This design was run with a modified .lib file in place of the original IHP SG13G2 PDK's. Gate delays, capacitances and power were changed (see the excerpt below), so these are not the results of the original IHP SG13G2. The PDK's .lef, .gds and wire RC files are unchanged.

==> config.mk <==
export PLATFORM = ihp-sg13g2
export DESIGN_NAME = burst_end_counter
export DESIGN_NICKNAME = d
export VERILOG_FILES = /design/src/rtl/burst_end_counter.sv
export SDC_FILE = /design/constraint.sdc
export NUM_CORES = 1
export LEC_CHECK = 0
export ABC_AREA = 1
export CAP_MARGIN = 5
export CORE_MARGIN = 20
export CORE_UTILIZATION = 55
export CTS_CLUSTER_SIZE = 4
export DETAILED_ROUTE_END_ITERATION = 10
export DONT_BUFFER_PORTS = 1
export LIB_FILES = /design/modified/sg13g2_stdcell_typ_1p20V_25C.lib
export PLACE_DENSITY = 0.78
export SKIP_LAST_GASP = 1
export SYNTH_ARGS = -nofsm -noshare
export SYNTH_HDL_FRONTEND = slang
export SYNTH_SLANG_ARGS = --single-unit
==> constraint.sdc <==
create_clock -name CLK_Slow -period 4.05 [get_ports CLK_Slow]
set_clock_uncertainty 0.1 [all_clocks]
set_input_delay 0.6075 -clock CLK_Slow [delete_from_list [all_inputs] [get_ports CLK_Slow]]
set_output_delay 0.6075 -clock CLK_Slow [all_outputs]
set_load 0.01 [all_outputs]
==> src/rtl/burst_end_counter.sv <==
// Burst end counter: counts waveform periods after a trigger edge and issues
// a one-cycle end-of-burst pulse once the latched burst length is reached.
module burst_end_counter #(
  parameter int unsigned CNT_W = 16
) (
  input  logic             CLK_Slow,
  input  logic             RST,
  input  logic             Trig_In,
  input  logic             Wrap_In,
  input  logic [CNT_W-1:0] Burst_Len,
  input  logic             EN_Burst,
  output logic             End_Sig_Out,
  output logic             Busy,
  output logic [CNT_W-1:0] Cycles_Done,
  output logic             Trig_Overrun
);

  typedef enum logic [1:0] {
    IDLE = 2'd0,
    RUN  = 2'd1,
    ENDP = 2'd2
  } state_t;

  state_t           state;
  state_t           state_nxt;
  logic             trig_q;
  logic [CNT_W-1:0] len_q;
  logic [CNT_W-1:0] len_nxt;
  logic [CNT_W-1:0] cnt_nxt;
  logic             ovr_nxt;
  logic             trig_rise_c;
  logic             last_wrap_c;

  assign trig_rise_c = Trig_In & ~trig_q;
  // Terminal wrap of a finite burst; length 0 means unbounded and never ends.
  assign last_wrap_c = (len_q != '0) && (Cycles_Done == (len_q - CNT_W'(1)));

  // Next-state, counter, latched length and overrun flag.
  always_comb begin
    state_nxt = state;
    len_nxt   = len_q;
    cnt_nxt   = Cycles_Done;
    ovr_nxt   = Trig_Overrun;

    if (!EN_Burst) begin
      state_nxt = IDLE;
    end else begin
      case (state)
        IDLE: begin
          if (trig_rise_c) begin
            state_nxt = RUN;
            len_nxt   = Burst_Len;
            cnt_nxt   = '0;
            ovr_nxt   = 1'b0;
          end
        end
        RUN: begin
          if (Wrap_In) begin
            cnt_nxt = Cycles_Done + CNT_W'(1);
            if (last_wrap_c) begin
              state_nxt = ENDP;
            end
          end
        end
        ENDP: begin
          state_nxt = IDLE;
        end
        default: begin
          state_nxt = IDLE;
        end
      endcase
    end

    // A trigger edge seen while a burst is still active is dropped but flagged.
    if ((state != IDLE) && trig_rise_c) begin
      ovr_nxt = 1'b1;
    end
  end

  // State and registered outputs; outputs track the state being entered.
  always_ff @(posedge CLK_Slow) begin
    if (RST) begin
      state        <= IDLE;
      trig_q       <= 1'b0;
      len_q        <= '0;
      Cycles_Done  <= '0;
      Trig_Overrun <= 1'b0;
      End_Sig_Out  <= 1'b0;
      Busy         <= 1'b0;
    end else begin
      state        <= state_nxt;
      trig_q       <= Trig_In;
      len_q        <= len_nxt;
      Cycles_Done  <= cnt_nxt;
      Trig_Overrun <= ovr_nxt;
      End_Sig_Out  <= (state_nxt == ENDP);
      Busy         <= (state_nxt == RUN);
    end
  end

endmodule

==> ihp-sg13g2_excerpts/config.mk <==
# From ihp-sg13g2/config.mk (excerpt)
# The design's config.mk overrides what is set with ?=.
export DONT_USE_CELLS += \
sg13g2_lgcp_1 \
sg13g2_sighold \
sg13g2_slgcp_1 \
sg13g2_dfrbp_2
export MIN_ROUTING_LAYER    ?= Metal2
export MAX_ROUTING_LAYER    ?= Metal5
==> ihp-sg13g2_excerpts/tech.lef <==
# From ihp-sg13g2/lef/sg13g2_tech.lef (excerpt)
LAYER Metal2
  TYPE ROUTING ;
  DIRECTION VERTICAL ;
  PITCH 0.48 ;
  WIDTH 0.20 ;
END Metal2
LAYER Metal3
  TYPE ROUTING ;
  DIRECTION HORIZONTAL ;
  PITCH 0.42 ;
  WIDTH 0.20 ;
END Metal3
LAYER Metal4
  TYPE ROUTING ;
  DIRECTION VERTICAL ;
  PITCH 0.48 ;
  WIDTH 0.20 ;
END Metal4
LAYER Metal5
  TYPE ROUTING ;
  DIRECTION HORIZONTAL ;
  PITCH 0.42 ;
  WIDTH 0.20 ;
END Metal5
# From ihp-sg13g2/lef/sg13g2_stdcell.lef (excerpt)
SITE CoreSite
  CLASS CORE ;
  SIZE 0.48 BY 3.78 ;
END CoreSite
==> ihp-sg13g2_excerpts/setRC.tcl <==
# From ihp-sg13g2/setRC.tcl (excerpt)
# Resistance in kohm and capacitance in pF, per um of wire. Final timing uses extracted values instead.
set_layer_rc -layer Metal2 -resistance 2.53519E-03 -capacitance 1.69121E-04
set_layer_rc -layer Metal3 -resistance 1.54329E-03 -capacitance 1.82832E-04
set_layer_rc -layer Metal4 -resistance 6.31424E-04 -capacitance 1.66454E-04
set_layer_rc -layer Metal5 -resistance 6.84051E-04 -capacitance 8.57431E-05
set_wire_rc -signal -resistance 2.07259E-03 -capacitance 1.73072E-04
set_wire_rc -clock -resistance 2.48603E-03 -capacitance 1.44812E-04
==> ihp-sg13g2_excerpts/modified/cells.lib <==
/* Modified .lib (not the original IHP SG13G2 values) */
/* An excerpt, not the whole library; the values are the modified ones that the flow read. It holds,
   for a selection of cell families, the type with the most instances after synthesis of the first
   run. It also covers part of the worst setup path after layout of the first run. Some of that
   path's arcs have their delay table, with only the index points near the path's slews and loads.
   Further tables are examples, with their first few index points only. Other cells, attributes and
   tables are omitted. */
/* /design/modified/sg13g2_stdcell_typ_1p20V_25C.lib (modified) */
library (sg13g2_stdcell_typ_1p20V_25C) {
  delay_model : table_lookup;
  capacitive_load_unit (1,pf);
  leakage_power_unit : "1pW";
  time_unit : "1ns";
  voltage_unit : "1V";
  nom_voltage : 1.2;
  power_lut_template (POWER_7x7ds1) {
    variable_1 : input_transition_time;
    variable_2 : total_output_net_capacitance;
  }
  lu_table_template (TIMING_DELAY_7x7ds1) {
    variable_1 : input_net_transition;
    variable_2 : total_output_net_capacitance;
  }
  power_lut_template (passive_POWER_7x1ds1) {
    variable_1 : input_transition_time;
  }
  cell (sg13g2_a22oi_1) {
    area : 10.8486;
    cell_leakage_power : 179.136;
    pin (Y) {
      direction : "output";
      function : "!((A1*A2)+(B1*B2))";
      max_capacitance : 0.3;
      timing () {
        related_pin : "A1";
        timing_sense : negative_unate;
        timing_type : combinational;
        cell_rise (TIMING_DELAY_7x7ds1) {
          index_1 ("0.0186, 0.0966");
          index_2 ("0.001, 0.0234");
          values ( \
            "0.089765, 0.308013", \
            "0.136166, 0.363301" \
          );
        }
      }
    }
    pin (A1) {
      direction : "input";
      capacitance : 0.0026691;
    }
    pin (A2) {
      direction : "input";
      capacitance : 0.00266229;
    }
    pin (B1) {
      direction : "input";
      capacitance : 0.00261257;
    }
    pin (B2) {
      direction : "input";
      capacitance : 0.00259324;
    }
  }
  cell (sg13g2_and2_1) {
    area : 9.072;
    cell_leakage_power : 173.389;
    pin (X) {
      direction : "output";
      function : "(A*B)";
      max_capacitance : 0.3;
      timing () {
        related_pin : "A";
        timing_sense : positive_unate;
        timing_type : combinational;
        cell_rise (TIMING_DELAY_7x7ds1) {
          index_1 ("0.0186, 0.0966");
          index_2 ("0.001, 0.0234, 0.039");
          values ( \
            "0.0682864, 0.139134, 0.184149", \
            "0.101442, 0.173292, 0.218228" \
          );
        }
      }
    }
    pin (A) {
      direction : "input";
      capacitance : 0.00177979;
    }
    pin (B) {
      direction : "input";
      capacitance : 0.00177528;
    }
  }
  cell (sg13g2_buf_1) {
    area : 7.2576;
    cell_leakage_power : 176.507;
    pin (X) {
      direction : "output";
      function : "A";
      max_capacitance : 0.3;
      timing () {
        related_pin : "A";
        timing_sense : positive_unate;
        timing_type : combinational;
        cell_rise (TIMING_DELAY_7x7ds1) {
          index_1 ("0.0186, 0.0966");
          index_2 ("0.001, 0.0234");
          values ( \
            "0.0477129, 0.110702", \
            "0.0796553, 0.143259" \
          );
        }
      }
    }
    pin (A) {
      direction : "input";
      capacitance : 0.00208232;
    }
  }
  cell (sg13g2_dfrbpq_1) {
    area : 48.9888;
    cell_leakage_power : 1112.92;
    pin (Q) {
      direction : "output";
      function : "IQ";
      max_capacitance : 0.3;
      timing () {
        related_pin : "CLK";
        timing_sense : non_unate;
        timing_type : rising_edge;
        cell_fall (TIMING_DELAY_7x7ds1) {
          index_1 ("0.0186, 0.0966");
          index_2 ("0.0234, 0.039");
          values ( \
            "0.198662, 0.231544", \
            "0.23451, 0.267523" \
          );
        }
      }
    }
    pin (CLK) {
      direction : "input";
      capacitance : 0.00202187;
      internal_power () {
        rise_power (passive_POWER_7x1ds1) {
          index_1 ("0.0186, 0.0966, 0.174");
          values ( \
            "0.00938978, 0.00906142, 0.00908386" \
          );
        }
      }
    }
    pin (D) {
      direction : "input";
      capacitance : 0.00103632;
    }
    pin (RESET_B) {
      direction : "input";
      capacitance : 0.00371326;
    }
    ff (IQ,IQN) {
      clear : "RESET_B'";
      clocked_on : "CLK";
      next_state : "D";
    }
  }
  cell (sg13g2_inv_1) {
    area : 5.4432;
    cell_leakage_power : 141.757;
    pin (Y) {
      direction : "output";
      function : "!(A)";
      max_capacitance : 0.3;
    }
    pin (A) {
      direction : "input";
      capacitance : 0.00263805;
    }
  }
  cell (sg13g2_inv_2) {
    area : 7.2576;
    pin (Y) {
      direction : "output";
      function : "!(A)";
      max_capacitance : 0.6;
      timing () {
        related_pin : "A";
        timing_sense : negative_unate;
        timing_type : combinational;
        cell_fall (TIMING_DELAY_7x7ds1) {
          index_1 ("0.0186, 0.0966");
          index_2 ("0.001, 0.0468");
          values ( \
            "0.0263003, 0.108934", \
            "0.0520115, 0.178218" \
          );
        }
      }
    }
    pin (A) {
      direction : "input";
      capacitance : 0.00522089;
    }
  }
  cell (sg13g2_nand2_2) {
    area : 10.8864;
    pin (Y) {
      direction : "output";
      function : "!(A*B)";
      max_capacitance : 0.6;
      timing () {
        related_pin : "A";
        timing_sense : negative_unate;
        timing_type : combinational;
        cell_fall (TIMING_DELAY_7x7ds1) {
          index_1 ("0.0186, 0.0966, 0.174, 0.3294");
          index_2 ("0.001, 0.0468");
          values ( \
            "0.0416385, 0.19273", \
            "0.0729963, 0.254827", \
            "0.0906891, 0.308764", \
            "0.114503, 0.393626" \
          );
        }
      }
    }
    pin (A) {
      direction : "input";
      capacitance : 0.00441738;
    }
    pin (B) {
      direction : "input";
      capacitance : 0.00451337;
    }
  }
  cell (sg13g2_nand3_1) {
    area : 9.072;
    cell_leakage_power : 147.342;
    pin (Y) {
      direction : "output";
      function : "!(A*B*C)";
      max_capacitance : 0.3;
      timing () {
        related_pin : "A";
        timing_sense : negative_unate;
        timing_type : combinational;
        cell_fall (TIMING_DELAY_7x7ds1) {
          index_1 ("0.0186, 0.0966, 0.174");
          index_2 ("0.001, 0.0234");
          values ( \
            "0.0658944, 0.270365", \
            "0.104131, 0.325622", \
            "0.12845, 0.378494" \
          );
        }
      }
    }
    pin (A) {
      direction : "input";
      capacitance : 0.00227502;
    }
    pin (B) {
      direction : "input";
      capacitance : 0.0023775;
    }
    pin (C) {
      direction : "input";
      capacitance : 0.00235354;
    }
  }
  cell (sg13g2_nor2_1) {
    area : 7.2576;
    cell_leakage_power : 204.821;
    pin (Y) {
      direction : "output";
      function : "!(A+B)";
      max_capacitance : 0.3;
      internal_power () {
        related_pin : "B";
        rise_power (POWER_7x7ds1) {
          index_1 ("0.0186, 0.0966");
          index_2 ("0.001, 0.0234");
          values ( \
            "0.00141704, 0.00168208", \
            "0.00136412, 0.0015214" \
          );
        }
      }
    }
    pin (A) {
      direction : "input";
      capacitance : 0.00273661;
    }
    pin (B) {
      direction : "input";
      capacitance : 0.00262715;
    }
  }
  cell (sg13g2_nor3_1) {
    area : 9.072;
    pin (Y) {
      direction : "output";
      function : "!(A+B+C)";
      max_capacitance : 0.3;
      timing () {
        related_pin : "C";
        timing_sense : negative_unate;
        timing_type : combinational;
        cell_fall (TIMING_DELAY_7x7ds1) {
          index_1 ("0.0186, 0.0966");
          index_2 ("0.001, 0.0234, 0.039");
          values ( \
            "0.021955, 0.0674424, 0.097991", \
            "0.0436295, 0.109888, 0.143223" \
          );
        }
      }
    }
    pin (A) {
      direction : "input";
      capacitance : 0.00270988;
    }
    pin (B) {
      direction : "input";
      capacitance : 0.00272003;
    }
    pin (C) {
      direction : "input";
      capacitance : 0.00260888;
    }
  }
  cell (sg13g2_nor3_2) {
    area : 16.3296;
    pin (Y) {
      direction : "output";
      function : "!(A+B+C)";
      max_capacitance : 0.6;
      timing () {
        related_pin : "B";
        timing_sense : negative_unate;
        timing_type : combinational;
        cell_rise (TIMING_DELAY_7x7ds1) {
          index_1 ("0.0186, 0.0966");
          index_2 ("0.001, 0.0468");
          values ( \
            "0.0595217, 0.247843", \
            "0.0821041, 0.274609" \
          );
        }
      }
    }
    pin (A) {
      direction : "input";
      capacitance : 0.00518372;
    }
    pin (B) {
      direction : "input";
      capacitance : 0.00517662;
    }
    pin (C) {
      direction : "input";
      capacitance : 0.00501466;
    }
  }
  cell (sg13g2_nor4_2) {
    area : 21.7728;
    pin (Y) {
      direction : "output";
      function : "!(A+B+C+D)";
      max_capacitance : 0.6;
      timing () {
        related_pin : "D";
        timing_sense : negative_unate;
        timing_type : combinational;
        cell_rise (TIMING_DELAY_7x7ds1) {
          index_1 ("0.0186, 0.0966, 0.174, 0.3294");
          index_2 ("0.001, 0.0468, 0.078");
          values ( \
            "0.0572846, 0.312721, 0.482655", \
            "0.0796142, 0.336289, 0.50688", \
            "0.0960572, 0.361409, 0.531835", \
            "0.119056, 0.414359, 0.585796" \
          );
        }
      }
    }
    pin (A) {
      direction : "input";
      capacitance : 0.00518299;
    }
    pin (B) {
      direction : "input";
      capacitance : 0.00514544;
    }
    pin (C) {
      direction : "input";
      capacitance : 0.00510485;
    }
    pin (D) {
      direction : "input";
      capacitance : 0.00498057;
    }
  }
  cell (sg13g2_o21ai_1) {
    area : 9.072;
    cell_leakage_power : 177.296;
    pin (Y) {
      direction : "output";
      function : "!((A1+A2)*B1)";
      max_capacitance : 0.3;
      timing () {
        related_pin : "A1";
        timing_sense : negative_unate;
        timing_type : combinational;
        cell_rise (TIMING_DELAY_7x7ds1) {
          index_1 ("0.0186, 0.0966, 0.174");
          index_2 ("0.001, 0.0234, 0.039");
          values ( \
            "0.0949149, 0.31755, 0.469997", \
            "0.135395, 0.363565, 0.516414", \
            "0.161715, 0.402946, 0.556355" \
          );
        }
      }
    }
    pin (A1) {
      direction : "input";
      capacitance : 0.0028321;
    }
    pin (A2) {
      direction : "input";
      capacitance : 0.0028061;
    }
    pin (B1) {
      direction : "input";
      capacitance : 0.00269609;
    }
  }
  cell (sg13g2_tiehi) {
    area : 7.2576;
    cell_leakage_power : 96.9704;
    pin (L_HI) {
      direction : "output";
      function : "1";
    }
  }
  cell (sg13g2_xnor2_1) {
    area : 14.5152;
    cell_leakage_power : 424.592;
    pin (Y) {
      direction : "output";
      function : "!(A^B)";
      max_capacitance : 0.3;
      timing () {
        related_pin : "A";
        timing_sense : non_unate;
        timing_type : combinational;
        cell_rise (TIMING_DELAY_7x7ds1) {
          index_1 ("0.0186, 0.0966");
          index_2 ("0.001, 0.0234");
          values ( \
            "0.0495005, 0.169638", \
            "0.0745634, 0.198911" \
          );
        }
      }
      internal_power () {
        related_pin : "B";
        rise_power (POWER_7x7ds1) {
          index_1 ("0.0186, 0.0966, 0.174");
          index_2 ("0.001, 0.0234");
          values ( \
            "0.00779557, 0.00776317", \
            "0.00746512, 0.00761962", \
            "0.00747059, 0.00763328" \
          );
        }
      }
    }
    pin (A) {
      direction : "input";
      capacitance : 0.00579044;
    }
    pin (B) {
      direction : "input";
      capacitance : 0.00524096;
    }
  }
}
The following results are with the modified .lib, not the original.
-- Yosys cells after proc, flatten, opt, wreduce, memory -nomap -nowiden
Index checks and enable logic that the tools add are counted.
- bits of input ports: 21
- word-level logic and storage cells: 41
- bits in registers: 38
- output and inout bits: 19
- add/sub/neg operators: 2
- reduce and logical (&&, ||, !) cells: 12
- mux-type cells: 12
- bitwise operators: 2
- equality and inequality tests: 6
- operators by type and width (cell ; number):
    16-bit 2-to-1 mux ; 2
    16-bit one-hot mux with 2 select lines ; 1
    16-bit by 1-bit adder with 16-bit output (second input constant) ; 1
    16-bit == test ; 1
    16-bit nonzero test ; 1
    16-bit by 1-bit subtractor with 16-bit output (second input constant) ; 1
    2-bit nonzero test ; 5
    2-bit 2-to-1 mux ; 4
    3-bit AND reduction ; 2
    2-bit by 1-bit == test with 1-bit output (second input constant) ; 2
    1-bit 2-to-1 mux ; 4
    2-bit inequality test (second input constant) ; 2
    2-bit one-hot mux with 2 select lines ; 1
    4-bit AND reduction ; 1
    2-bit == test (second input constant) ; 1
    1-bit logical AND ; 2
    2-bit zero test ; 1
    1-bit AND ; 1
    1-bit NOT ; 1

-- Depth between registers and ports, before layout
Gate-level depths: netlist of the first run.
- depth in word-level cells: 8
- gate-level depth with buffers: 17
- depth with buffers taken out: 17

-- Worst setup path after synthesis of the first run
No wires, ideal clock.
- path type: input to register
- start: in Wrap_In
- end: reg state[0]
- setup time: 0.111 ns
- data arrival time: 1.601 ns
- buffers on the path: 0
- setup slack: 2.238 ns
- data required time: 3.839 ns
- stages: 15
- cells stage by stage: inv_1 -> nor3_1 -> nand2_1 -> nor2_1 -> nand2_1 -> nor3_1 -> nand2_1 -> nor3_1 -> nand2_1 -> nor3_1 -> nand2_1 -> nor3_2 -> nor2b_1 -> nor2b_2 -> inv_2
- cells in the longest elaborated chain, start to end: 3
- ends and longest elaborated chain (element ; line ; RTL):
    start, declared ; 9 ; input logic Wrap_In,
    2-bit 2-to-1 mux ; 58 ; if (Wrap_In) begin
    2-bit one-hot mux with 2 select lines ; 48 ; case (state)
    2-bit 2-to-1 mux ; 45 ; if (!EN_Burst) begin
    end signal, assigned ; 91 ; state <= state_nxt;
    end, declared ; 24 ; state_t state;
Every way passes these cells.
A chain may end at the register's enable or synchronous reset.

-- Final worst setup path of the first run
- start: reg len_q[1]
- end: reg state[0]
- cells in the longest elaborated chain, start to end: 7
- elaborated cells between the ends (all ways): 8
- classes of those cells: add/sub: 1; eq/ne: 1; mux: 4; reduce/logical: 2
- ends and longest elaborated chain (element ; line ; RTL):
    start, declared ; 27 ; logic [CNT_W-1:0] len_q;
    start signal, assigned ; 93 ; len_q <= len_nxt;
    16-bit by 1-bit subtractor with 16-bit output ; 36 ; assign last_wrap_c = (len_q != '0) && (Cycles_Done == (len_q - CNT_W'(1)));
    16-bit == test ; 36 ;
    1-bit logical AND (*) ; 36 ;
    2-bit 2-to-1 mux (*) ; 60 ; if (last_wrap_c) begin
    2-bit 2-to-1 mux (*) ; 58 ;
    2-bit one-hot mux with 2 select lines (*) ; 48 ;
    2-bit 2-to-1 mux (*) ; 45 ;
Mark *: on every way between the ends. The rest lies on a longest branch, timed or not.

-- The excerpt's cells in the synthesized netlist of the first run
- instances and area (cell type ; number ; total area (um^2)):
    nor2_1 ; 47 ; 341.1
    dfrbpq_1 ; 36 ; 1763.6
    inv_1 ; 31 ; 168.7
    nor3_1 ; 28 ; 254.0
    nand3_1 ; 19 ; 172.4
    xnor2_1 ; 18 ; 261.3
    o21ai_1 ; 15 ; 136.1
    buf_1 ; 7 ; 50.8
    nor4_2 ; 5 ; 108.9
    nand2_2 ; 5 ; 54.4
    nor3_2 ; 4 ; 65.3
    a22oi_1 ; 4 ; 43.4
    and2_1 ; 2 ; 18.1
    inv_2 ; 2 ; 14.5
    tiehi ; 1 ; 7.3
    other types (10) ; 43 ; 410.1
    all cells ; 267 ; 3870.0

-- Worst setup path after layout of the first run, arc by arc
With extracted wires. A load is pins plus wire; the timer also models wire resistance, so a delay can differ from the table's value at that load.
- path type: register to register
- launch clock arrival: 0.2025 ns
- arcs (cell type ; arc ; edges ; wire delay to the input (ns) ; input transition (ns) ; load capacitance (pF) ; arc delay (ns)):
    dfrbpq_1 ; CLK to Q ; rise to fall ; 0.0000 ; 0.0333 ; 0.0298 ; 0.2188
    nor3_2 ; B to Y ; fall to rise ; 0.0002 ; 0.0920 ; 0.0187 ; 0.1551
    nand3_1 ; A to Y ; rise to fall ; 0.0002 ; 0.1386 ; 0.0214 ; 0.3325
    nor4_2 ; D to Y ; fall to rise ; 0.0005 ; 0.3105 ; 0.0140 ; 0.1988
    nand2_2 ; A to Y ; rise to fall ; 0.0002 ; 0.1863 ; 0.0068 ; 0.1207
    nor4_2 ; D to Y ; fall to rise ; 0.0001 ; 0.0879 ; 0.0108 ; 0.1320
    nand2_2 ; A to Y ; rise to fall ; 0.0001 ; 0.1400 ; 0.0134 ; 0.1374
    nor3_2 ; C to Y ; fall to rise ; 0.0002 ; 0.1028 ; 0.0050 ; 0.0823
    nor3_1 ; C to Y ; rise to fall ; 0.0000 ; 0.0733 ; 0.0055 ; 0.0492
    nor2b_2 ; A to Y ; fall to rise ; 0.0000 ; 0.0510 ; 0.0067 ; 0.0525
    nand2_2 ; A to Y ; rise to fall ; 0.0001 ; 0.0460 ; 0.0069 ; 0.0734
    nor3_2 ; B to Y ; fall to rise ; 0.0001 ; 0.0563 ; 0.0098 ; 0.1070
    nor2b_1 ; A to Y ; rise to fall ; 0.0002 ; 0.0943 ; 0.0056 ; 0.0532
    nor2b_2 ; A to Y ; fall to rise ; 0.0000 ; 0.0346 ; 0.0063 ; 0.0470
    inv_2 ; A to Y ; rise to fall ; 0.0001 ; 0.0418 ; 0.0023 ; 0.0367
- data arrival time: 2.0008 ns
- data required time: 4.0483 ns
- setup slack: 2.0475 ns

The following results are with the modified .lib, not the original.
==> insert_results.sql, run 1 <==
INSERT INTO impl_metrics (metric_group, metric, value, unit) VALUES
('clocking', 'total_cts_buffers', '9', ''),
('sta', 'achievable-frequency', '499', 'MHz'),
('placed_design', 'numPortBuffers', '0', ''),
('power', 'power_switching_share', '0.192', ''),
('setup_path', 'cp_slowest_stage_delay', '330', 'ps'),
('setup_path', 'critical_path.max_fanout', '5', ''),
('grt', 'antenna_found_initial', '0', ''),
('clocking', 'cts_num_sinks', '36', ''),
('logic_synthesis', 'synth_top_cell_area_share', '0.456', ''),
('layout', 'antenna-diode-count', '0', ''),
('setup_path', 'rr_startpoint', 'len_q[1]$_SDFFE_PP0P_', ''),
('die', 'die_h', '124', 'um'),
('logic_synthesis', 'syn_area', '0.00387', 'mm2'),
('logic_synthesis', 'syn_avg_cell_area', '14.5', 'um2'),
('grt', 'grt_pass1_vias', '1790', ''),
('detailed_routing', 'post_drt_wl_per_cell', '21.7', 'um'),
('die', 'design.core.area', '0.00663', 'mm2'),
('grt', 'gr-usage-all-layers', '0.0651', ''),
('clocking', 'clk_latency', '210', 'ps'),
('power', 'leakage', '277', 'nW'),
('clocking', 'cts_tree', 'done', ''),
('logic_synthesis', 'yosys_register_bits', '36', ''),
('power', 'power_frac_comb', '0.116', ''),
('power', 'p_switching', '0.120', 'mW'),
('logic_synthesis', 'yosysTopAreaCell', 'dfrbpq_1', ''),
('logic_synthesis', 'main_combinational_cell_family_by_area_after_synthesis', 'simple AND/OR/NAND/NOR gates', ''),
('power', 'p_clk_frac', '0.208', ''),
('setup_path', 'crit_path_start', 'len_q[1]$_SDFFE_PP0P_', ''),
('setup_path', 'ff2ff_setup_slack', '2050', 'ps'),
('layout', 'post_route_cells_drive_above_1_share', '0.0915', ''),
('power', 'vdd_ir_drop_max', '0.00117', 'V'),
('sta', 'rsz0062_at_grt', 'false', ''),
('sta', 'timing.hold.ws', '243', 'ps'),
('layout', 'finish.utilization', '0.648', ''),
('logic_synthesis', 'syn_inst', '267', ''),
('placed_design', 'placedCellCount', '304', ''),
('detailed_routing', 'drt_first_iter_violations', '84', ''),
('placed_design', 'place_congestion', '0.490', ''),
('die', 'effective_utilization_at_floorplan', '0.584', ''),
('worst_hold_path', 'worstHoldPathType', 'reg2reg', ''),
('detailed_routing', 'dr_total_vias', '1802', ''),
('logic_synthesis', 'synthMuxAreaShare', '0', ''),
('sta', 'worst_slack', '2050', 'ps'),
('sta', 'period_minus_slack', '2000', 'ps'),
('detailed_routing', 'avgViaCountPerCell', '5.68', ''),
('die', 'die-area', '0.0153', 'mm2'),
('run_status', 'run_status', 'finished clean', ''),
('logic_synthesis', 'yosys.cell_count.top_type', 'nor2_1', ''),
('clocking', 'post_cts_hold_buffer_count', '0', ''),
('die', 'cell_rows', '21', ''),
('sta', 'timing_worst_slew_pin_value', '352', 'ps'),
('power', 'p_total', '0.627', 'mW'),
('sta', 'drv_slew', '0', ''),
('setup_path', 'endpoint_kind', 'flop', ''),
('setup_path', 'path_class', 'reg2reg', ''),
('clocking', 'cts_setup_buffers', '0', ''),
('setup_path', 'setup.worst_path.start_class', 'flop', ''),
('placed_design', 'dpl_cell_area', '0.00414', 'mm2'),
('clocking', 'cts.htree.levels', '3', ''),
('detailed_routing', 'drtPass1Iterations', '4', ''),
('clocking', 'worst_setup_hold_path_clk_slew', '40', 'ps'),
('power', 'power.internal', '0.507', 'mW'),
('sta', 'setup_violations', '0', ''),
('placed_design', 'detailed_place_hpwl', '5.59', 'mm'),
('power', 'powerDensity', '146', 'mW/mm2'),
('logic_synthesis', 'synthTopCellsByArea', 'dfrbpq_1 (46%), nor2_1 (8.8%), xnor2_1 (6.8%), nor3_1 (6.6%), nand3_1 (4.5%)', ''),
('clocking', 'root_buffer', 'buf_4', ''),
('sta', 'finalHoldViolations', '0', ''),
('layout', 'nFillCells', '377', ''),
('clocking', 'post_cts.resized_instances', '0', ''),
('logic_synthesis', 'synth.distinct_cells', '25', '');
==> state kept, by name, indices dropped and copies added, names as in the netlist <==
name / flops
Cycles_Done: 16
len_q: 16
End_Sig_Out: 1
Trig_Overrun: 1
state: 1
trig_q: 1
==> final cells by class <==
class	count	area, um2	area share
Tie cell	36	261	0.0608
Clock buffer	13	160	0.0371
Timing Repair Buffer	9	65.3	0.0152
Sequential cell	36	1760	0.410
Inverter	33	183	0.0426
Multi-Input combinational cell	190	1870	0.434
==> worst paths after layout <==
| path | cells after the start | end |
|---|---|---|
| max | 14 | state[0]$_SDFF_PP0_ |
| max reg2reg | 14 | state[0]$_SDFF_PP0_ |
| min reg2reg | 2 | Cycles_Done[15]$_SDFFE_PP0P_ |
| min | 2 | Cycles_Done[15]$_SDFFE_PP0P_ |
==> metal layers <==
| layer | wire, um | global-route usage |
|---|---|---|
| Metal3 | 2900 | 0.0932 |
| Metal2 | 3750 | 0.178 |
| Metal5 | 0 | 0 |
| Metal4 | 245 | 0 |
==> worst max-delay path: cells and delay by family (launching register included) <==
| family | cells | cell delay (ps) |
|---|---|---|
| and+or+nand+nor | 13 | 1540 |
| buffers and inverters | 1 | 40 |
| DFF | 1 | 220 |
==> cell usage in the layout, fill, tap and decap left out, drive strengths merged <==
cell | Yosys | final
a21o | 1 | 1
a21oi | 3 | 3
a22oi | 4 | 4
and2 | 2 | 2
buf | 7 | 22
dfrbpq | 36 | 36
inv | 33 | 33
nand2 | 18 | 18
nand3 | 19 | 19
nand3b | 1 | 1
nand4 | 3 | 3
nor2 | 49 | 49
nor2b | 15 | 15
nor3 | 32 | 32
nor4 | 7 | 7
o21ai | 15 | 15
tiehi | 1 | 36
xnor2 | 18 | 18
xor2 | 3 | 3
==> cells by family (layout without fill, tap and decap cells) <==
kind of cell / after synthesis / in the layout
simple gates: 146 / 146
buf+inv: 40 / 55
flops: 36 / 36
compound gates: 23 / 23
xor+xnor: 21 / 21
other cells: 1 / 36
==> power by group through the flow <==
stage / registers (mW) / clock network, mW / logic (mW)
final: 0.424 / 0.131 / 0.0726
after floorplan: 0.426 / 0 / 0.0603
after CTS: 0.424 / 0.136 / 0.0720
after global routing: 0.424 / 0.149 / 0.0851
after detailed placement: 0.428 / 0 / 0.0719
after global placement: 0.428 / 0 / 0.0699
Note: power is estimated with default switching activity, not from simulation.
==> run 2: changes to the inputs <==
Clock period 4.05 ns to 1.9 ns, I/O delays scaled along.
The following results are with the modified .lib, not the original.
==> run 2 against run 1 <==
  * Routed wire length up 4.1%
  * Critical path depth up 3
  * Final cell count up 5.4%
  * Die area unchanged
  * The flow now finishes with violations (negative setup slack)
==> insert_results.sql, run 2 (synthesized netlist as in run 1, its figures left out) <==
INSERT INTO impl_metrics (metric_group, metric, value, unit) VALUES
('run_status', 'run_status', 'complete, but fails checks', ''),
('run_status', 'violations', 'negative setup slack', ''),
('grt', 'grt_max_degree', '11', ''),
('power', 'seq_power_share', '0.669', ''),
('setup_path', 'path_depth_of_the_worst_reg2reg_path', '17', ''),
('layout', 'final_design_area_no_fill', '0.00446', 'mm2'),
('detailed_routing', 'drt_first_iter_violations', '110', ''),
('detailed_routing', 'post_drt_wl_per_cell', '21.5', 'um'),
('sta', 'drv_slew', '0', ''),
('detailed_routing', 'drtPass1Iterations', '4', ''),
('clocking', 'root_buffer', 'buf_4', ''),
('setup_path', 'rr_startpoint', 'len_q[2]$_SDFFE_PP0P_', ''),
('placed_design', 'numPortBuffers', '0', ''),
('layout', 'multi_input_area', '0.00189', 'mm2'),
('placed_design', 'placedCellCount', '313', ''),
('setup_path', 'setup.worst_path.start_class', 'flop', ''),
('clocking', 'total_cts_buffers', '9', ''),
('layout', 'net_total_in_the_final_layout', '353', ''),
('layout', 'layout_top_registers', 'Cycles_Done: 16 flops, len_q: 16 flops', ''),
('detailed_routing', 'route.antenna.remaining_nets', '0', ''),
('layout', 'instances_no_fill', '334', ''),
('die', 'design.core.area', '0.00663', 'mm2'),
('die', 'io_pins', '40', ''),
('die', 'tapcell.inserted', '0', ''),
('setup_path', 'ff2ff_setup_slack', '-30', 'ps'),
('power', 'powerDensity', '303', 'mW/mm2'),
('layout', 'nFillCells', '353', ''),
('sta', 'finalHoldViolations', '0', ''),
('detailed_routing', 'wirelength', '7.17', 'mm'),
('power', 'p_switching', '0.262', 'mW'),
('sta', 'timing.max_slew.rel_slack', '0.917', ''),
('detailed_routing', 'avgViaCountPerCell', '5.35', ''),
('die', 'effective_utilization_at_floorplan', '0.584', ''),
('clocking', 'post_cts_hold_buffer_count', '0', ''),
('layout', 'syn_to_final_growth', '15.2', '%'),
('setup_path', 'crit_path_start', 'len_q[2]$_SDFFE_PP0P_', ''),
('setup_path', 'endpoint', 'state[0]$_SDFF_PP0_', ''),
('grt', 'grt_pass1_vias', '1747', ''),
('die', 'die-area', '0.0153', 'mm2'),
('sta', 'achievable-frequency', '517', 'MHz'),
('die', 'die_w', '124', 'um'),
('setup_path', 'reg2reg_to', 'state[0]$_SDFF_PP0_', ''),
('clocking', 'cts_tree', 'done', ''),
('setup_path', 'critical_path.max_fanout', '4', ''),
('clocking', 'cts_num_sinks', '36', ''),
('detailed_routing', 'post-route-drc-count', '0', ''),
('layout', 'antenna-diode-count', '0', ''),
('grt', 'grt-ovfl-total', '0', ''),
('die', 'cell_rows', '21', ''),
('power', 'power_frac_comb', '0.128', ''),
('sta', 'setup-tns-final', '-42.9', 'ps'),
('flow_run', 'cap_violations', '0', ''),
('power', 'p_clk_frac', '0.203', ''),
('grt', 'grt_first_pass_wirelength', '11.2', 'mm'),
('clocking', 'clk_latency', '200', 'ps'),
('layout', 'finish.utilization', '0.673', ''),
('layout', 'regArea', '0.00177', 'mm2'),
('power', 'p_total', '1.35', 'mW'),
('sta', 'worst_slack', '-34.8', 'ps'),
('sta', 'setup_violations', '2', ''),
('clocking', 'cts.htree.levels', '3', ''),
('layout', 'post_route_cells_drive_above_1_share', '0.114', ''),
('sta', 'number_of_max_fanout_violations_in_the_final_report', '0', ''),
('clocking', 'clockBufferDepth', '2', ''),
('setup_path', 'cp.required', '1900', 'ps'),
('setup_path', 'endpoint_kind', 'flop', ''),
('sta', 'final.period_utilization', '1.02', ''),
('setup_path', 'worst-endpoint-arrival', '1930', 'ps'),
('setup_path', 'path_class', 'reg2reg', ''),
('placed_design', 'detailed_place_hpwl', '5.76', 'mm'),
('power', 'power_switching_share', '0.194', ''),
('sta', 'rsz0062_at_grt', 'true', ''),
('power', 'leakage', '269', 'nW'),
('detailed_routing', 'dr_total_vias', '1787', ''),
('sta', 'timing_worst_slew_pin_value', '207', 'ps'),
('layout', 'most_frequent_standard_cell_in_the_layout_excluding_fill_and_tap_cells', 'nor2_1', ''),
('power', 'power.internal', '1.09', 'mW'),
('die', 'die_h', '124', 'um'),
('sta', 'period_minus_slack', '1930', 'ps'),
('grt', 'antenna_found_initial', '0', ''),
('grt', 'gr-usage-all-layers', '0.0655', ''),
('power', 'vdd_ir_drop_max', '0.00232', 'V'),
('placed_design', 'place_congestion', '0.488', ''),
('clocking', 'worst_setup_hold_path_clk_slew', '30', 'ps'),
('placed_design', 'dpl_cell_area', '0.00420', 'mm2'),
('worst_hold_path', 'worstHoldPathType', 'in2reg', ''),
('layout', 'final_cell_mix', 'nor2_1 (46), tiehi (36), dfrbpq_1 (34)', '');
run 2: final cells by class:
type                    instances  share of cell area
clock buffers                  13              0.0358
inverters                      33              0.0427
multi-input cells             190               0.424
flip-flops and latches         36               0.396
tie cells                      36              0.0586
repair buffers                 26              0.0427
run 2: per-layer routing:
| metal | part of all wire | wire length, um | vias up | GRT usage |
|---|---|---|---|---|
| Metal1 | - | - | 999 | - |
| Metal2 | 0.58 | 4190 | 750 | 0.182 |
| Metal4 | 0.029 | 208 | 0 | 0 |
| Metal5 | 0 | 0 | - | 0 |
| Metal3 | 0.39 | 2780 | 38 | 0.0918 |
run 2: worst min-delay path by stage:
stage	from	endpoint	slack, ps	cells past startpoint
final	RST	Cycles_Done[13]$_SDFFE_PP0P_	30	1
after global routing	RST	Cycles_Done[13]$_SDFFE_PP0P_	6	1
after CTS	RST	Cycles_Done[13]$_SDFFE_PP0P_	20	1
after detailed placement	trig_q$_SDFF_PP0_	Trig_Overrun$_SDFFE_PP0P_	220	3
after global placement	Cycles_Done[13]$_SDFFE_PP0P_	Cycles_Done[13]$_SDFFE_PP0P_	220	2
after floorplan	Cycles_Done[15]$_SDFFE_PP0P_	Cycles_Done[15]$_SDFFE_PP0P_	190	2
run 2: what timing repair did:
item	in CTS	in global routing
setup buffers	0	8
gates resized for setup	0	10
endpoints found under the hold margin	0	0
setup endpoints to repair	0	6
run 2: worst max-delay path: stages (launching register included):
cell,delay (ps)
dfrbpq_1,180
inv_2,60
nand2_1,110
nor4_2,150
nand2_2,140
nor4_2,210
buf_1,110
nor2_1,30
nor2b_1,50
nor2_1,40
nor3_1,100
nand2_1,110
nor3_1,110
nand2_1,110
nor3_2,80
nor2b_1,50
nor2b_2,50
inv_2,40
run 2: power groups by stage:
stage	registers [mW]	logic [mW]	clock network, mW
final	0.905	0.174	0.275
after global routing	0.905	0.197	0.314
after CTS	0.903	0.158	0.288
after detailed placement	0.913	0.158	0
after global placement	0.912	0.152	0
after floorplan	0.909	0.128	0
run 2: metrics by stage:
stage,setup slack (ps),hold slack (ps)
after global routing,-150,5.74
final,-34.8,30.2
after global placement,126,224
after CTS,7.02,23.2
after floorplan,242,192
after detailed placement,10.4,223
==> run 3: changes to the inputs <==
Settings changed: BUFFER_PORTS_ARGS set to -buffer_cell sg13g2_buf_2, DONT_BUFFER_PORTS 1 to unset, PLACE_DENSITY 0.78 to 0.85.
The following results are with the modified .lib, not the original.
==> run 3 against run 2 <==
  * The run still ends with negative setup slack unresolved
  * Maximum frequency shrank 2.3%
  * Via count grew 9.1%
  * Sequential power barely moved
  * Final cell count grew 12%
  * Hold slack better by 110 ps
  * Critical path type unchanged
  * Flip-flop and latch count did not move
  * Largest power group unchanged
  * Die area unchanged
  * Largest cell class unchanged
  * Register-to-register slack got worse by 50 ps
==> insert_results.sql, run 3 (synthesized netlist as in run 1, its figures left out) <==
INSERT INTO impl_metrics (metric_group, metric, value, unit) VALUES
('run_status', 'run_status', 'complete, but fails checks', ''),
('run_status', 'violations', 'negative setup slack', ''),
('setup_path', 'cp_slowest_stage_delay', '190', 'ps'),
('layout', 'most_frequent_standard_cell_in_the_layout_excluding_fill_and_tap_cells', 'nor2_1', ''),
('grt', 'grt_first_pass_wirelength', '11.5', 'mm'),
('die', 'cell_rows', '21', ''),
('setup_path', 'endpoint', 'state[0]$_SDFF_PP0_', ''),
('die', 'tapcell.inserted', '0', ''),
('clocking', 'cts_tree', 'done', ''),
('detailed_routing', 'dr_total_vias', '1950', ''),
('layout', 'post_route_cells_drive_above_1_share', '0.213', ''),
('setup_path', 'crit_buf_inv', '2', ''),
('setup_path', 'crit_path_frequent_cell', 'nand2_2', ''),
('setup_path', 'path_depth_of_the_worst_reg2reg_path', '17', ''),
('layout', 'layout_top_registers', 'Cycles_Done: 16 flops, len_q: 16 flops', ''),
('sta', 'setup_violations', '2', ''),
('detailed_routing', 'wirelength', '7.49', 'mm'),
('clocking', 'cts_num_sinks', '36', ''),
('detailed_routing', 'route.antenna.remaining_nets', '0', ''),
('layout', 'nFillCells', '320', ''),
('placed_design', 'place_congestion', '0.491', ''),
('placed_design', 'dpl_cell_area', '0.00453', 'mm2'),
('flow_run', 'cap_violations', '0', ''),
('detailed_routing', 'avgViaCountPerCell', '5.20', ''),
('setup_path', 'worst-endpoint-arrival', '1990', 'ps'),
('detailed_routing', 'post-route-drc-count', '0', ''),
('die', 'die-area', '0.0153', 'mm2'),
('grt', 'gr-usage-all-layers', '0.0666', ''),
('die', 'die_w', '124', 'um'),
('setup_path', 'endpoint_kind', 'flop', ''),
('grt', 'grt-ovfl-total', '0', ''),
('detailed_routing', 'drtPass1Iterations', '4', ''),
('grt', 'grt_pass1_vias', '1832', ''),
('placed_design', 'post-place-ws', '20.5', 'ps'),
('setup_path', 'worst_path_dominant_cell_family', 'simple AND/OR/NAND/NOR gates', ''),
('layout', 'antenna-diode-count', '0', ''),
('layout', 'finish.utilization', '0.729', ''),
('die', 'die_h', '124', 'um'),
('die', 'io_pins', '40', ''),
('power', 'powerDensity', '286', 'mW/mm2'),
('clocking', 'post_cts_hold_buffer_count', '0', ''),
('power', 'p_total', '1.38', 'mW'),
('setup_path', 'crit_path_cell_trace', 'nor2_2, nand2_2, nor4_2, nand2_2, buf_1, nor3_1, nor2_1, nor3_1, nor2_1, nor3_2, nand2_2, nor3_2, nand2_2, nor3_2, nor2b_1, nor2b_2, inv_2', ''),
('sta', 'timing.max_slew.rel_slack', '0.880', ''),
('layout', 'instances_no_fill', '375', ''),
('setup_path', 'ff2ff_setup_slack', '-80', 'ps'),
('sta', 'setup-tns-final', '-141', 'ps'),
('worst_hold_path', 'min-delay-start', 'RST', ''),
('worst_hold_path', 'worstHoldPathType', 'in2reg', ''),
('placed_design', 'detailed_place_hpwl', '5.83', 'mm'),
('grt', 'grt_max_degree', '9', ''),
('layout', 'final_design_area_no_fill', '0.00483', 'mm2'),
('setup_path', 'path_class', 'reg2reg', ''),
('setup_path', 'cpMaxStageDelayCell', 'dfrbpq_2', ''),
('power', 'vdd_ir_drop_max', '0.00219', 'V'),
('die', 'effective_utilization_at_floorplan', '0.584', ''),
('power', 'leakage', '244', 'nW'),
('setup_path', 'cp.required', '1910', 'ps'),
('sta', 'timing.hold.ws', '137', 'ps'),
('clocking', 'clk_latency', '210', 'ps'),
('detailed_routing', 'post_drt_wl_per_cell', '20.0', 'um'),
('setup_path', 'reg2reg_to', 'state[0]$_SDFF_PP0_', ''),
('placed_design', 'numPortBuffers', '39', ''),
('clocking', 'worst_setup_hold_path_clk_slew', '40', 'ps'),
('setup_path', 'rr_startpoint', 'len_q[1]$_SDFFE_PP0P_', ''),
('placed_design', 'placedCellCount', '348', ''),
('sta', 'finalHoldViolations', '0', ''),
('sta', 'achievable-frequency', '505', 'MHz'),
('grt', 'antenna_found_initial', '0', ''),
('layout', 'net_total_in_the_final_layout', '394', ''),
('sta', 'number_of_max_fanout_violations_in_the_final_report', '0', ''),
('layout', 'syn_to_final_growth', '24.8', '%'),
('clocking', 'total_cts_buffers', '9', ''),
('clocking', 'root_buffer', 'buf_4', ''),
('detailed_routing', 'drt_first_iter_violations', '80', ''),
('clocking', 'cts.htree.levels', '3', ''),
('layout', 'final_cell_mix', 'nor2_1 (46), buf_2 (42), tiehi (36)', ''),
('sta', 'timing_worst_slew_pin_value', '300', 'ps'),
('setup_path', 'crit_path_start', 'len_q[1]$_SDFFE_PP0P_', ''),
('setup_path', 'setup.worst_path.start_class', 'flop', ''),
('sta', 'drv_slew', '0', ''),
('sta', 'worst_slack', '-81.1', 'ps'),
('clocking', 'clockBufferDepth', '2', ''),
('setup_path', 'worst-path-stages', '17', ''),
('die', 'design.core.area', '0.00663', 'mm2'),
('setup_path', 'critical_path.max_fanout', '5', ''),
('sta', 'final.period_utilization', '1.04', ''),
('sta', 'period_minus_slack', '1980', 'ps'),
('sta', 'rsz0062_at_grt', 'true', '');
## run 3: worst register-to-register path, stage by stage (launching register included)
cell and delay (ps):
dfrbpq_2 190, nor2_2 60, nand2_2 90, nor4_2 180, nand2_2 140, buf_1 100, nor3_1 120, nor2_1 70
nor3_1 130, nor2_1 80, nor3_2 70, nand2_2 110, nor3_2 110, nand2_2 100, nor3_2 100, nor2b_1 50
nor2b_2 50, inv_2 40
## run 3: routing by layer
metal / vias to the layer above / track usage / wire length [um]
Metal1: 1077 / - / -
Metal2: 829 / 0.180 / 4230
Metal3: 44 / 0.0957 / 3040
Metal4: 0 / 0.00213 / 221
Metal5: - / 0 / 0
## run 3: worst min-delay path by stage
stage,to,slack (ps),depth (start not counted)
after floorplan,Cycles_Done[15]$_SDFFE_PP0P_,190,2
after global routing,Cycles_Done[12]$_SDFFE_PP0P_,120,2
final,Cycles_Done[12]$_SDFFE_PP0P_,140,2
after global placement,Cycles_Done[15]$_SDFFE_PP0P_,180,2
after CTS,Cycles_Done[11]$_SDFFE_PP0P_,130,2
after detailed placement,Cycles_Done[15]$_SDFFE_PP0P_,190,2
## run 3: final cells by class
type,instances,area (um2),area share
clock buffers,13,160,0.0330
flip-flops and latches,36,1770,0.366
repair buffers,67,562,0.116
inverters,33,183,0.0379
tie cells,36,261,0.0541
multi-input cells,190,1900,0.393
## run 3: report_power, final
part,switching (mW),internal (mW)
clock,0.156,0.130
sequential,0.0111,0.891
combinational,0.117,0.0785
total,0.284,1.10
## run 3: what timing repair did
| item | in CTS | in global routing |
|---|---|---|
| resized for setup | 0 | 9 |
| setup buffers | 0 | 14 |
| setup endpoints to repair | 0 | 3 |
